[src/rtl/pipe_pkg.sv]
// Shared types for the generic pipeline stage buffer: occupancy states and the
// MEM/WB payload bundle.
package pipe_pkg;

    typedef enum logic [1:0] {
        EMPTY = 2'd0,
        ONE   = 2'd1,
        FULL  = 2'd2
    } pipe_state_e;

    localparam int unsigned INSTR_W    = 32;
    localparam int unsigned PC_W       = 32;
    localparam int unsigned XLEN       = 32;
    localparam int unsigned REG_ADDR_W = 5;
    localparam int unsigned WDSEL_W    = 3;

    typedef struct packed {
        logic [INSTR_W-1:0]    instr;
        logic [PC_W-1:0]       pc;
        logic [XLEN-1:0]       alu_result;
        logic [XLEN-1:0]       dm_data;
        logic [REG_ADDR_W-1:0] rd;
        logic                  reg_write;
        logic [WDSEL_W-1:0]    wd_sel;
    } wb_payload_t;

    localparam int unsigned WB_PAYLOAD_W = $bits(wb_payload_t);

endpackage

[src/rtl/pipe_sat_cnt.sv]
// Saturating up-counter: sticks at all-ones instead of wrapping.
module pipe_sat_cnt
    import pipe_pkg::*;
#(
    parameter int unsigned CNT_W = 16
) (
    input  logic             clk,
    input  logic             rst,
    input  logic             i_inc,
    input  logic             i_clr,
    output logic [CNT_W-1:0] o_cnt
);

    logic [CNT_W-1:0] r_cnt;

    always_ff @(posedge clk or posedge rst) begin
        if (rst) begin
            r_cnt <= '0;
        end else if (i_clr) begin
            r_cnt <= '0;
        end else if (i_inc && (r_cnt != '1)) begin
            r_cnt <= r_cnt + CNT_W'(1);
        end
    end

    assign o_cnt = r_cnt;

endmodule

[src/rtl/pipe_stage_buf.sv]
// Generic valid/ready pipeline stage with a 2-entry skid buffer and registered in_ready_o.
// Optional stall/flush performance counters are built when PIPE_STAGE_PERF_EN is defined.
module pipe_stage_buf
    import pipe_pkg::*;
#(
    parameter int unsigned DATA_W         = WB_PAYLOAD_W,
    parameter bit          CLEAR_ON_FLUSH = 1'b1,
    parameter int unsigned CNT_W          = 16
) (
    input  logic              clk,
    input  logic              rst,
    input  logic              flush_i,
    input  logic              in_valid_i,
    output logic              in_ready_o,
    input  logic [DATA_W-1:0] in_data_i,
    output logic              out_valid_o,
    input  logic              out_ready_i,
`ifdef PIPE_STAGE_PERF_EN
    output logic [DATA_W-1:0] out_data_o,
    output logic [CNT_W-1:0]  stall_cnt_o,
    output logic [CNT_W-1:0]  flush_cnt_o
`else
    output logic [DATA_W-1:0] out_data_o
`endif
);

    pipe_state_e       r_state;
    logic [DATA_W-1:0] r_main;
    logic [DATA_W-1:0] r_skid;
    logic              w_acc;
    logic              w_pop;

    // Ready and valid decode from the state register only; no input reaches them.
    assign in_ready_o  = (r_state != FULL);
    assign out_valid_o = (r_state != EMPTY);
    assign out_data_o  = r_main;

    assign w_acc = in_valid_i & in_ready_o;
    assign w_pop = out_valid_o & out_ready_i;

    always_ff @(posedge clk or posedge rst) begin
        if (rst) begin
            r_state <= EMPTY;
            r_main  <= '0;
            r_skid  <= '0;
        end else if (flush_i) begin
            r_state <= EMPTY;
            if (CLEAR_ON_FLUSH) begin
                r_main <= '0;
                r_skid <= '0;
            end
        end else begin
            case (r_state)
                EMPTY: begin
                    if (w_acc) begin
                        r_state <= ONE;
                        r_main  <= in_data_i;
                    end
                end
                ONE: begin
                    if (w_acc && w_pop) begin
                        r_main <= in_data_i;
                    end else if (w_acc) begin
                        r_state <= FULL;
                        r_skid  <= in_data_i;
                    end else if (w_pop) begin
                        r_state <= EMPTY;
                    end
                end
                FULL: begin
                    // Skid entry is younger; it moves up only once main is consumed.
                    if (w_pop) begin
                        r_state <= ONE;
                        r_main  <= r_skid;
                    end
                end
                default: r_state <= EMPTY;
            endcase
        end
    end

`ifdef PIPE_STAGE_PERF_EN
    logic w_stall_inc;
    logic w_flush_inc;

    assign w_stall_inc = out_valid_o & ~out_ready_i;
    // Main is always valid whenever any entry is held.
    assign w_flush_inc = flush_i & out_valid_o;

    pipe_sat_cnt #(
        .CNT_W (CNT_W)
    ) u_stall_cnt (
        .clk   (clk),
        .rst   (rst),
        .i_inc (w_stall_inc),
        .i_clr (1'b0),
        .o_cnt (stall_cnt_o)
    );

    pipe_sat_cnt #(
        .CNT_W (CNT_W)
    ) u_flush_cnt (
        .clk   (clk),
        .rst   (rst),
        .i_inc (w_flush_inc),
        .i_clr (1'b0),
        .o_cnt (flush_cnt_o)
    );
`else
    // CNT_W only sizes the optional counter ports.
    if (CNT_W == 0) begin : g_cnt_w_unused
    end
`endif

endmodule

[config.mk]
export PLATFORM = ihp-sg13g2
export DESIGN_NAME = pipe_stage_buf
export DESIGN_NICKNAME = d
export VERILOG_FILES = /design/src/rtl/pipe_pkg.sv /design/src/rtl/pipe_sat_cnt.sv /design/src/rtl/pipe_stage_buf.sv
export SDC_FILE = /design/constraint.sdc
export NUM_CORES = 1
export LEC_CHECK = 0
export ABC_AREA = 1
export BUFFER_PORTS_ARGS = -buffer_cell sg13g2_buf_2
export CORE_UTILIZATION = 50
export CTS_CLUSTER_DIAMETER = 80
export DETAILED_ROUTE_END_ITERATION = 7
export PLACE_DENSITY = 0.81
export RECOVER_POWER = 100
export SLEW_MARGIN = 10
export SYNTH_ARGS = -nofsm -noshare
export SYNTH_HDL_FRONTEND = slang
export SYNTH_SLANG_ARGS = --single-unit
[constraint.sdc]
create_clock -name clk -period 5.2 [get_ports clk]
set_input_delay 0.26 -clock clk [delete_from_list [all_inputs] [get_ports clk]]
set_output_delay 0.26 -clock clk [all_outputs]
set_load 0.01 [all_outputs]
After elaboration in Yosys (flattened, before gate mapping)
Index checks and enable logic that the tools add are counted.
{"block": "word_totals", "register_bits": 276, "output_inout_bits": 139, "word_cells": 38}
{"block": "classes", "eq_ne": 9, "muxes": 15, "n_bitwise": 2, "reduce_logical": 9}
{"operator": "two-way mux 137 bit", "n": 7}
{"operator": "one-hot mux 137 bit (3 select lines)", "n": 1}
{"operator": "two-way mux 2 bit", "n": 6}
{"operator": "!= test 3 bit, second input constant", "n": 4}
{"operator": "AND reduction 4 bit", "n": 2}
{"operator": "one-hot mux 2 bit (3 select lines)", "n": 1}
{"operator": "nonzero test 2 bit", "n": 3}
{"operator": "!= test 2 bit, second input constant", "n": 2}
{"operator": "!= test 4 bit, second input constant", "n": 1}
{"operator": "nonzero test 4 bit", "n": 1}
{"operator": "AND reduction 3 bit", "n": 1}
{"operator": "AND 1 bit", "n": 2}
{"operator": "equality test 2 x 1 -> 1 bit, second input constant", "n": 1}
{"operator": "equality test 2 bit, second input constant", "n": 1}
{"operator": "zero test 2 bit", "n": 1}
{"operator": "logical AND 1 bit", "n": 1}

Depth between registers and ports, before layout
Gate-level depths: netlist (run 1).
{"block": "depth", "ltp_word": 7, "depth_mapped": 11, "mapped_depth_nobuf": 7}

Worst setup path before layout (run 1)
OpenSTA, ideal clock, no wires.
{"block": "synth_path", "kind": "in2reg", "from": "input port flush_i", "to": "register r_main[100], in the netlist out_data_o[100]", "setup_ns": 0.118, "arrival_ns": 0.877, "t_required_ns": 5.082, "setup_slack_ns": 4.205, "cell_stages": 9, "n_path_buf": 3, "path_cell_list": "buf_8 > nor2_2 > nand2_1 > nor2_2 > nor2_2 > buf_16 > buf_16 > nand2_2 > nand2_2"}
{"block": "synth_via", "elab_chain_cells": 2, "elab_cells_between_ends": 6, "cone_classes": "eq/ne (3); mux (1); reduce/logical (2)"}
{"item": "from (decl)", "line_no": "pipe_stage_buf.sv:12", "text": "input logic flush_i,"}
{"item": "!= test 3 bit (no source line) or nonzero test 4 bit (tied branches)"}
{"item": "AND reduction 4 bit (no source line)"}
{"item": "to (signal assigned)", "line_no": "pipe_stage_buf.sv:57", "text": "r_main <= in_data_i;"}
{"item": "to (signal assigned)", "line_no": "pipe_stage_buf.sv:62", "text": "r_main <= in_data_i;"}
{"item": "to (signal assigned)", "line_no": "pipe_stage_buf.sv:74", "text": "r_main <= r_skid;"}
{"item": "to (decl)", "line_no": "pipe_stage_buf.sv:28", "text": "logic [DATA_W-1:0] r_main;"}
Several ways; a longest one is shown, not always the timed one.
A chain may end at the register's enable or synchronous reset.

Worst setup path in the final report (run 1)
{"block": "layout_path", "from": "register r_state[1]", "to": "register r_skid[124]"}
{"block": "layout_via", "elab_chain_cells": 5, "elab_cells_between_ends": 10, "cone_classes": "eq/ne (3); bitwise (2); reduce/logical (5)"}
{"item": "from (decl)", "line_no": "pipe_stage_buf.sv:27", "text": "pipe_state_e r_state;"}
{"item": "from (signal assigned)", "line_no": "pipe_stage_buf.sv:43", "text": "r_state <= EMPTY;"}
{"item": "from (signal assigned)", "line_no": "pipe_stage_buf.sv:47", "text": "r_state <= EMPTY;"}
{"item": "from (signal assigned)", "line_no": "pipe_stage_buf.sv:56", "text": "r_state <= ONE;"}
{"item": "!= test 2 bit or nonzero test 2 bit (tied branches)", "line_no": "pipe_stage_buf.sv:34, pipe_stage_buf.sv:35"}
{"item": "AND 1 bit (on tied branches)", "line_no": "pipe_stage_buf.sv:38, pipe_stage_buf.sv:39"}
{"item": "logical AND 1 bit", "line_no": "pipe_stage_buf.sv:61", "text": "if (w_acc && w_pop) begin"}
{"item": "!= test 2 bit (no source line)"}
{"item": "AND reduction 3 bit (no source line) *"}
{"item": "to (signal assigned)", "line_no": "pipe_stage_buf.sv:65", "text": "r_skid <= in_data_i;"}
{"item": "to (decl)", "line_no": "pipe_stage_buf.sv:29", "text": "logic [DATA_W-1:0] r_skid;"}
Every way passes the cells marked *; elsewhere a longest branch is shown, timed or not.

==> results of run 1 <==
## layout make-up
class                   instances  area share (%)
flip-flops and latches        276            43.5
multi-input cells            1259            37.3
repair buffers                497            12.4
clock buffers                  49            6.52
inverters                       8           0.204
clock inverters                 3          0.0584
## sequential cells by signal, summed over array words and instances (netlist names)
register,flops
r_skid,137
out_data_o,137
r_state,2
## critical path, delay by kind of cell (launching register included)
family / cells / cell delay [ns]
buffers and inverters: 8 / 1.24
and+or+nand+nor: 4 / 0.48
DFF: 1 / 0.26
## power breakdown
part	total [W]	internal [W]	switching, W
logic	0.000637	0.000248	0.000389
clock network	0.00189	0.00124	0.000644
registers	0.00322	0.00314	0.0000825
## per-stage QoR
step / power [W] / hold WS [ns] / setup slack (ns)
4_1_cts: 0.00584 / 0.190 / 3.14
3_3_place_gp: 0.00394 / 0.281 / 3.14
3_5_place_dp: 0.00395 / 0.284 / 3.11
5_1_grt: 0.00592 / 0.191 / 2.93
6_report: 0.00574 / 0.221 / 3.10
2_1_floorplan: 0.00386 / 0.270 / 0.0732
## cells by family (layout without fill, tap and decap cells)
logic type                Yosys count  count (layout)
and+or+nand+nor                  1120            1120
DFF                               276             276
AOI/OAI and AO/OA                 138             138
buffers and inverters             131             557
xor gates and xnor gates            1               1
## layout by cell type, fill, tap and decap left out, types with 2 or more instances in the layout
cell type	instances
nor2b_1	2
a21oi_1	138
inv_2	2
buf_2	141
inv_1	7
buf_8	9
dfrbpq_1	276
nor3_1	2
nand2_2	263
buf_16	40
nand2_1	434
nand2b_2	130
nor2_1	140
nand3_1	141
buf_1	356
nand2b_1	7
## synthesized netlist by cell type
library cell / instances / share of area, %
nand2b_2: 130 / 6.6
nor3_1: 2 / 0.064
inv_4: 1 / 0.038
buf_4: 30 / 1.5
inv_8: 1 / 0.064
inv_2: 3 / 0.076
nor2_1: 138 / 3.5
a21oi_1: 138 / 4.4
dfrbpq_1: 276 / 47
nor2b_1: 2 / 0.064
xnor2_1: 1 / 0.051
buf_16: 42 / 6.7
inv_1: 3 / 0.057
nand2_2: 394 / 15
nor2_2: 3 / 0.11
buf_2: 39 / 1.2
buf_8: 9 / 0.74
nand2b_1: 7 / 0.22
buf_1: 3 / 0.076
nand2_1: 303 / 7.7
nand3_1: 141 / 4.5
## layer usage
layer	track usage (%)	up-vias	part of all wire [%]
Metal1	-	6317	-
Metal2	22.1	5500	51
Metal3	15.6	155	47
Metal4	0	0	1.5
Metal5	0	-	0
## worst paths after layout
kind	cells after the start	to	startpoint	slack [ns]
min in group asynchronous	2	out_data_o[113]	rst	0.25
hold reg to reg	2	out_data_o[121]	out_data_o[121]	0.29
hold / removal	4	r_skid[37]	in_data_i[37]	0.22
setup / recovery	12	r_skid[124]	r_state[1]	3.10
max in group asynchronous	8	out_data_o[28]	rst	3.43
setup reg to reg	12	r_skid[124]	r_state[1]	3.10
==> summary.txt, run 1 <==
Yosys
  • Mapped Avg Cell Area: 17.1 um2
  • Multiplexer share of the synthesized area: 0%
  • Register area share after synthesis: 47.3%
  • Syn Inst Count: 1666
  • Cell variety after synth: 21
  • Simple-gate share of the synthesized area: 37.8%
  • Compound-cell area share of the yosys netlist: 4.38%
  • Ys Warns: 1
  • Synth Net Count: 1808
  • Syn Std Cell Area: 0.0286 mm2
  • Xor/xnor cell area share of the yosys netlist: 0.0508%
  • Synth Register Bits: 276
  • Main combinational cell family by area after synthesis: simple AND/OR/NAND/NOR gates

Timing
  • Worst slew margin: 85.1%
  • Layout Skew: 0.0104 ns
  • Slew Viols, Final: 0
  • Fmax: 0.476 GHz
  • Worst Tran Pin Value: 0.374 ns
  • Setup TNS: 0 ns
  • Max-fanout violation count: 0
  • Fin crit share: 40.4%
  • Tmin final: 2.10 ns
  • Final setup viols: 0
  • RSZ-0062 raised after global routing: no
  • Final hold vios: 0

Clocking
  • CTS Buffer Depth: 3
  • Root buf cell: buf_8
  • Clk slew on worst S/H paths: 0.03 ns
  • CTS sink cnt: 276
  • Htree depth: 3
  • PostCTS Resize Cnt: 0
  • Hold buffers post-CTS: 0
  • Cts bufs inserted: 44
  • Postcts setup bufs: 0
  • Worst skew pair latency: 0.30 ns
  • CTS tree: built

Critical path
  • Crit path launch type: register
  • Worst-path cell chain: inv_8 > nand2_1 > inv_1 > nand3_1 > inv_4 > buf_1 > buf_1 > buf_1 > buf_1 > buf_1 > nand2b_2 > nand2_1
  • Critical path required time: 5.39 ns
  • Max stage delay cell, worst path: nand3_1
  • Critical Path Sink Type: register
  • Crit path max fanout: 8
  • Max stage delay on crit path: 0.27 ns
  • WP data arrival: 2.29 ns
  • Crit Path Class: reg -> reg
  • Most common cell type on the critical path: buf_1

Routing
  • WL final: 53900 um
  • WL Metal2: 27700 um
  • DR vias/cell: 5.72
  • 1st-pass router iterations: 5
  • Routed WL per cell: 25.8 um
  • Final ANT Viol Nets: 0
  • DR DRC count: 0
  • Initial DRC Count: 564
  • Metal3 WL: 25400 um
  • WL Metal4: 786 um
  • Total number of vias: 12000

Min path
  • Min-delay worst type: in -> reg

Floorplanning
  • Starting Density: 51.1%
  • Die X: 274 um
  • Tapcells: 0
  • Die Area: 0.0751 mm2
  • Die Span Y: 274 um
  • Core Region: 0.0559 mm2
  • Row Count: 62
  • IO Count: 281

Finish
  • Multi-input gate area: 0.0116 mm2
  • # diodes: 0
  • Final core utilization: 55.6%
  • Filler cells: 3159
  • P&R area growth vs syn: 8.73%
  • Register area: 0.0135 mm2
  • Final Cell Area: 0.0311 mm2
  • Share of cells above drive strength 1: 28.1%
  • Final instance count without filler cells: 2092
  • Nets: 2228

Global routing
  • Number of global-route vias before repair: 12900
  • First-pass GRT wire length: 85000 um
  • Initial antenna violation count: 0
  • Grt total ovfl: 0
  • GRT Util Overall: 9.26%
  • Pin count of the biggest net entering global routing: 9

Job
  • # Max-Cap Violations: 0

Pwr
  • P_leak: 1720 nW
  • Peak supply drop: 0.00826 V
  • Cell area power density: 185 mW/mm2

Place
  • Final HPWL DP: 42900 um
  • # port buffers: 280
  • Gp weighted congestion: 0.572
  • Placed Instances: 2040
  • Placed cell areas: 0.0298 mm2

Run status
  • Status: complete, no violations
No activity file was read; power rests on OpenSTA's default activity.
==> run 2: changes to the inputs <==
- ABC_AREA: 1 -> 0
- PLACE_DENSITY: 0.81 -> 0.8
- clock period: 5.2 -> 2.1 ns (I/O delays scaled with it)
==> run 2 against run 1 <==
Against the previous run: combinational power up 84%; register-to-register slack worse by 2.7 ns; routed wire length up 5.8%; sequential power up 140%; final cell count down 7.6%; critical endpoint is now r_skid[19]; largest power group unchanged.
==> summary.txt, run 2 <==
Run status
  • Status: complete, no violations

Pwr
  • Peak supply drop: 0.00493 V (-40%)
  • Switching share of power: 17.2% (-2.2 points)
  • Logic gate share of total power: 8.7% (-2.4 points)
  • Clk pwr share: 34.9% (+2.0 points)
  • NetSw: 0.00231 W (+110%)
  • Tot Pwr: 0.0135 W (+130%)
  • Cell area power density: 436 mW/mm2 (+140%)
  • P_leak: 1340 nW (-22%)
  • Internal: 0.0112 W (+140%)
  • Sequential share of power: 56.4% (+0.4 points)

Place
  • Final HPWL DP: 39800 um (-7.2%)
  • Gp weighted congestion: 0.531 (-7.2%)
  • # port buffers: 280 (unchanged)

Clocking
  • PostCTS Resize Cnt: 0 (unchanged)
  • Htree depth: 3 (unchanged)
  • CTS sink cnt: 276 (unchanged)
  • Worst skew pair latency: 0.31 ns (about the same)
  • Root buf cell: buf_8
  • CTS tree: built
  • CTS Buffer Depth: 3 (unchanged)
  • Clk slew on worst S/H paths: 0.03 ns (about the same)
  • Cts bufs inserted: 44 (unchanged)

Critical path
  • Most common cell type on the critical path: buf_1
  • Crit Path Class: in -> reg
  • Critical path required time: 2.27 ns (-3.12 ns)
  • Worst setup path startpoint: out_ready_i
  • Delay-heaviest family, CP: buffers and inverters
  • WP data arrival: 1.92 ns (-0.37 ns)
  • Number of buffers and inverters on the critical path: 5 (-3)
  • Number of stages on the worst setup path: 9 (-3)
  • Critical path endpoint: r_skid[19]
  • Max stage delay cell, worst path: dlygate4sd3_1
  • Worst-path cell chain: dlygate4sd3_1 > buf_1 > nand2b_1 > nor3_1 > buf_1 > buf_1 > buf_1 > nand2_1 > a21oi_1
  • Critical Path Sink Type: register
  • Reg2Reg Depth: 7 (-5)
  • Max stage delay on crit path: 0.37 ns (+0.10 ns)
  • Worst R2R End: r_skid[19]
  • Crit path max fanout: 8 (unchanged)
  • Crit path launch type: input port
  • Reg-to-Reg Start: r_state[1]
  • Reg2reg setup slack: 0.38 ns (-2.72 ns)

Yosys
  • Register area share after synthesis: 55.1% (+7.8 points)
  • Syn Std Cell Area: 0.0246 mm2 (-14%)
  • Top_reg_cell synth: dfrbpq_1
  • Ys Warns: 1 (unchanged)
  • Synth Register Bits: 276 (unchanged)
  • Synth Net Count: 1507 (-17%)
  • Cell with the most instances after synthesis: nand2_1
  • Syn Inst Count: 1365 (-18%)
  • Most area-hungry cell type in the Yosys netlist: dfrbpq_1
  • Mapped Avg Cell Area: 18.0 um2 (+4.9%)
  • Area share of the leading cell type in the synthesized netlist: 55.1% (+7.8 points)
  • Commonest cells post-synth: 549 x nand2_1, 276 x dfrbpq_1, 275 x a21oi_1
  • Synth area leaders: dfrbpq_1 55%, nand2_1 16%, a21oi_1 10%
  • Cell variety after synth: 25 (+19%)

Floorplanning
  • Tapcells: 0 (unchanged)
  • Die Span Y: 257 um (-6.4%)
  • Row Count: 58 (-6.5%)
  • Die X: 257 um (-6.4%)
  • IO Count: 281 (unchanged)
  • Die Area: 0.0658 mm2 (-12%)
  • Core Region: 0.0485 mm2 (-13%)
  • Starting Density: 50.6% (-0.50 points)

Timing
  • Setup TNS: 0 ns (unchanged)
  • Fmax: 0.571 GHz
  • Fin crit share: 83.5%
  • Worst slew margin: 77.9% (-7.1 points)
  • Worst Tran Pin Value: 0.553 ns (+0.179 ns)
  • Final hold vios: 0 (unchanged)
  • Layout Skew: 0.0109 ns (+0.000542 ns)
  • Final setup viols: 0 (unchanged)
  • RSZ-0062 raised after global routing: no
  • Max-fanout violation count: 0 (unchanged)
  • Tmin final: 1.75 ns
  • Slew Viols, Final: 0 (unchanged)

Global routing
  • First-pass GRT wire length: 87000 um (+2.3%)
  • Initial antenna violation count: 0 (unchanged)
  • Grt total ovfl: 0 (unchanged)
  • Pin count of the biggest net entering global routing: 9 (unchanged)
  • Number of global-route vias before repair: 12100 (-6.0%)
  • GRT Util Overall: 11.2% (+1.9 points)

Finish
  • Filler cells: 2311 (-27%)
  • # diodes: 0 (unchanged)
  • P&R area growth vs syn: 25.9%
  • Nets: 2071 (-7.0%)
  • Share of cells above drive strength 1: 15.1% (-13 points)
  • Commonest non-fill, non-tap cell in the layout: nand2_1
  • Most frequent cells in the layout: 549 x nand2_1, 352 x buf_1, 276 x dfrbpq_1

Min path
  • Hold path depth: 3 (-1)
  • Min-delay worst type: in -> reg

Routing
  • DR vias/cell: 6.18 (+8.1%)
  • Metal3 WL: 22400 um (-12%)
  • DR DRC count: 0 (unchanged)
  • WL final: 57000 um (+5.8%)
  • Initial DRC Count: 806 (+43%)
  • 1st-pass router iterations: 5 (unchanged)
  • Total number of vias: 12000 (-0.10%)
  • Routed WL per cell: 29.5 um (+14%)
  • Final ANT Viol Nets: 0 (unchanged)
  • WL Metal4: 2920 um (+270%)
  • WL Metal2: 31700 um (+14%)

Job
  • # Max-Cap Violations: 0 (unchanged)
-- run 2: changes by cell type after synthesis, moves of 9 or more --
cell and delta:
nand2_2 -394, mux2_2 +100, mux2_1 +37, buf_16 -27, a21oi_1 +137, nand2b_2 -130
nand3_1 -141, dlygate4sd2_1 +9, buf_4 -12, buf_1 +17, nand2_1 +246, nor2_1 -137
-- run 2: routing by layer --
layer | vias up | global-route usage [%] | part of all wire [%]
Metal1 | 5872 | - | -
Metal3 | 391 | 15.5 | 39
Metal5 | - | 0 | 0.035
Metal4 | 2 | 0.670 | 5.1
Metal2 | 5695 | 30.2 | 56
-- run 2: worst register-to-register path, stage by stage (launching register included) --
cell      delay, ns
dfrbpq_1       0.21
nor2b_1        0.15
nand3b_1       0.50
buf_1          0.25
buf_1          0.16
buf_1          0.17
nand2_1        0.07
a21oi_1        0.07
-- run 2: per-stage QoR --
step	area (um2)	utilization [%]	hold WS [ns]	setup WS, ns	instances
after floorplan	24600	-	0.163	0.579	1365
after global placement	27000	55.7	0.268	0.425	1747
after detailed placement	27000	55.7	0.279	0.422	1747
after CTS	31300	64.5	0.00293	0.409	1934
after global routing	30900	63.7	0.00195	0.181	1934
final	30900	63.7	0.0284	0.348	1934
-- run 2: final cells by class --
type                    instances  area (um2)  share of cell area, %
multi-input cells             973        9270                   30.0
inverters                       5        27.2                 0.0880
clock buffers                  49        2030                   6.56
clock inverters                 2        14.5                 0.0470
repair buffers                629        6050                   19.6
flip-flops and latches        276       13500                   43.7
-- run 2: power groups by stage --
stage	combinational, W	sequential, W	clock, W
final	0.00117	0.00760	0.00470
after global routing	0.00127	0.00762	0.00489
after CTS	0.00121	0.00760	0.00467
after detailed placement	0.00104	0.00765	0
after global placement	0.00102	0.00765	0
after floorplan	0.000619	0.00768	0
-- run 2: kinds of logic after synthesis --
| kind of cell | after synthesis | synth area share, % |
|---|---|---|
| compound gates | 279 | 10.4 |
| buf+inv | 116 | 7.12 |
| flops | 276 | 55.1 |
| mux | 137 | 10.9 |
| simple gates | 557 | 16.6 |
-- run 2: worst min path at each step --
stage                   from         end
5_1_grt        in_data_i[55]  r_skid[55]
2_1_floorplan    out_ready_i  r_state[1]
3_5_place_dp     out_ready_i  r_state[1]
6_report       in_data_i[55]  r_skid[55]
3_3_place_gp     out_ready_i  r_state[1]
4_1_cts        in_data_i[83]  r_skid[83]
-- run 2: timing repair --
item	CTS	global route
endpoints found under the hold margin	136	0
hold buffers	136	0
setup buffers	0	0
endpoints found under the setup margin	0	0
==> run 3: changes to the inputs <==
- PLACE_DENSITY: 0.8 -> 0.83
- clock period: 2.1 -> 1.4 ns (I/O delays scaled with it)
==> run 3 against run 2 <==
Against the previous run: routed wire length is 2.7% higher; global-route usage grew 0.31 points; critical path depth stayed put; via count up 2.5%; worst setup slack worse by 0.32 ns; sequential power increased by 50%; flip-flop and latch count unchanged; highest routed layer is now Metal4.
==> summary.txt, run 3 (synthesized netlist as in run 2, its figures left out) <==
Run status
  • Status: complete, no violations

Floorplanning
  • Die X: 257 um (unchanged)
  • Row Count: 58 (unchanged)
  • Die Span Y: 257 um (unchanged)
  • Starting Density: 50.6% (unchanged)
  • IO Count: 281 (unchanged)
  • Core Region: 0.0485 mm2 (unchanged)
  • Die Area: 0.0658 mm2 (unchanged)
  • Tapcells: 0 (unchanged)

Routing
  • Final ANT Viol Nets: 0 (unchanged)
  • DR DRC count: 0 (unchanged)
  • DR vias/cell: 6.21 (+0.46%)
  • Total number of vias: 12300 (+2.5%)
  • Routed WL per cell: 29.7 um (+0.67%)
  • Initial DRC Count: 968 (+20%)
  • WL final: 58600 um (+2.7%)
  • 1st-pass router iterations: 4 (-1)

Job
  • # Max-Cap Violations: 0 (unchanged)

Place
  • # port buffers: 280 (unchanged)
  • Placed cell areas: 0.0277 mm2 (+2.7%)
  • Gp weighted congestion: 0.525 (-1.1%)
  • Final HPWL DP: 41100 um (+3.3%)
  • Placed Instances: 1781 (+1.9%)

Pwr
  • P_leak: 1320 nW (-1.7%)
  • Peak supply drop: 0.0225 V (+360%)
  • Cell area power density: 645 mW/mm2 (+48%)

Clocking
  • Worst skew pair latency: 0.30 ns (about the same)
  • Cts bufs inserted: 45 (+2.3%)
  • CTS Buffer Depth: 3 (unchanged)
  • CTS tree: built
  • Clk slew on worst S/H paths: 0.03 ns (about the same)
  • CTS sink cnt: 276 (unchanged)
  • Root buf cell: buf_8
  • Htree depth: 3 (unchanged)

Global routing
  • GRT Util Overall: 11.5% (+0.31 points)
  • Number of global-route vias before repair: 12300 (+1.5%)
  • Pin count of the biggest net entering global routing: 9 (unchanged)
  • Grt total ovfl: 0 (unchanged)
  • Initial antenna violation count: 0 (unchanged)
  • First-pass GRT wire length: 89500 um (+2.9%)

Timing
  • Final setup viols: 0 (unchanged)
  • Final hold vios: 0 (unchanged)
  • Max-fanout violation count: 0 (unchanged)
  • RSZ-0062 raised after global routing: no
  • Slew Viols, Final: 0 (unchanged)
  • Tmin final: 1.37 ns
  • Worst Tran Pin Value: 0.326 ns (-0.227 ns)
  • Worst slew margin: 87.0% (+9.1 points)
  • Layout Skew: 0.00749 ns (-0.00345 ns)
  • Fin crit share: 97.8%
  • Fmax: 0.730 GHz

Critical path
  • Reg2reg setup slack: 0.07 ns (-0.31 ns)
  • Critical Path Sink Type: register
  • Crit path max fanout: 8 (unchanged)
  • Crit path launch type: input port
  • Critical path required time: 1.58 ns (-0.69 ns)
  • WP data arrival: 1.55 ns (-0.37 ns)
  • Crit Path Class: in -> reg

Finish
  • Most frequent cells in the layout: 549 x nand2_1, 334 x buf_1, 275 x a21oi_1, 275 x dfrbpq_1, 166 x buf_2
  • P&R area growth vs syn: 29.2%
  • Share of cells above drive strength 1: 17.8% (+2.7 points)
  • Final instance count without filler cells: 1974 (+2.1%)
  • Commonest non-fill, non-tap cell in the layout: nand2_1
  • Final Cell Area: 0.0317 mm2 (+2.6%)
  • Nets: 2110 (+1.9%)
  • # diodes: 0 (unchanged)

Min path
  • Min-delay worst type: in -> reg
## run 3: per-stage QoR
step	hold slack, ns	setup slack, ns	utilization, %	setup TNS (ns)	total power [W]
after floorplan	0.128	0.250	-	0	0.0124
after global placement	0.244	0.0395	57.2	0	0.0131
after detailed placement	0.250	-0.0634	57.2	-0.694	0.0131
after CTS	0.0664	0.0198	66.2	0	0.0205
after global routing	0.0980	0.00704	65.4	0	0.0209
final	0.108	0.0302	65.4	0	0.0205
## run 3: layout make-up
type,count,area [um2]
Fill cell,2216,16800
Sequential cell,276,13500
Multi-Input combinational cell,973,9280
Timing Repair Buffer,667,6750
Clock buffer,52,2120
Inverter,5,32.7
Clock inverter,1,5.44
## run 3: layer usage
| metal | wire [um] | part of all wire, % | vias up | track usage (%) |
|---|---|---|---|---|
| Metal3 | 22800 | 39 | 544 | 15.6 |
| Metal5 | 0 | 0 | - | 0 |
| Metal2 | 32000 | 55 | 5774 | 31.1 |
| Metal4 | 3800 | 6.5 | 0 | 0.940 |
| Metal1 | - | - | 5946 | - |
## run 3: critical path: stages
cell           delay [ns]
dlygate4sd3_1        0.37
buf_2                0.12
a21o_1               0.14
a221oi_1             0.14
buf_2                0.13
buf_4                0.14
buf_4                0.15
buf_8                0.10
mux2_2               0.18
## run 3: repair_timing
item / in CTS / in global routing
endpoints found under the setup margin: 45 / 32
pin swaps: 1 / 0
setup buffers: 2 / 0
hold buffers: 138 / 0
hold endpoints to repair: 138 / 0
gates resized for setup: 0 / 7
## run 3: power breakdown
group	switching [W]	total (W)	internal [W]
logic	0.000892	0.00185	0.000956
registers	0.000185	0.0114	0.0112
clock network	0.00238	0.00720	0.00481
## run 3: worst paths after layout
kind | startpoint | to | cells past startpoint
hold reg to reg | r_skid[124] | r_skid[124] | 2
setup reg to reg | r_state[1] | out_data_o[88] | 8
min in group asynchronous | rst | out_data_o[41] | 3
hold / removal | in_valid_i | r_state[0] | 4
max in group asynchronous | rst | r_skid[116] | 6
setup / recovery | out_ready_i | out_data_o[88] | 9
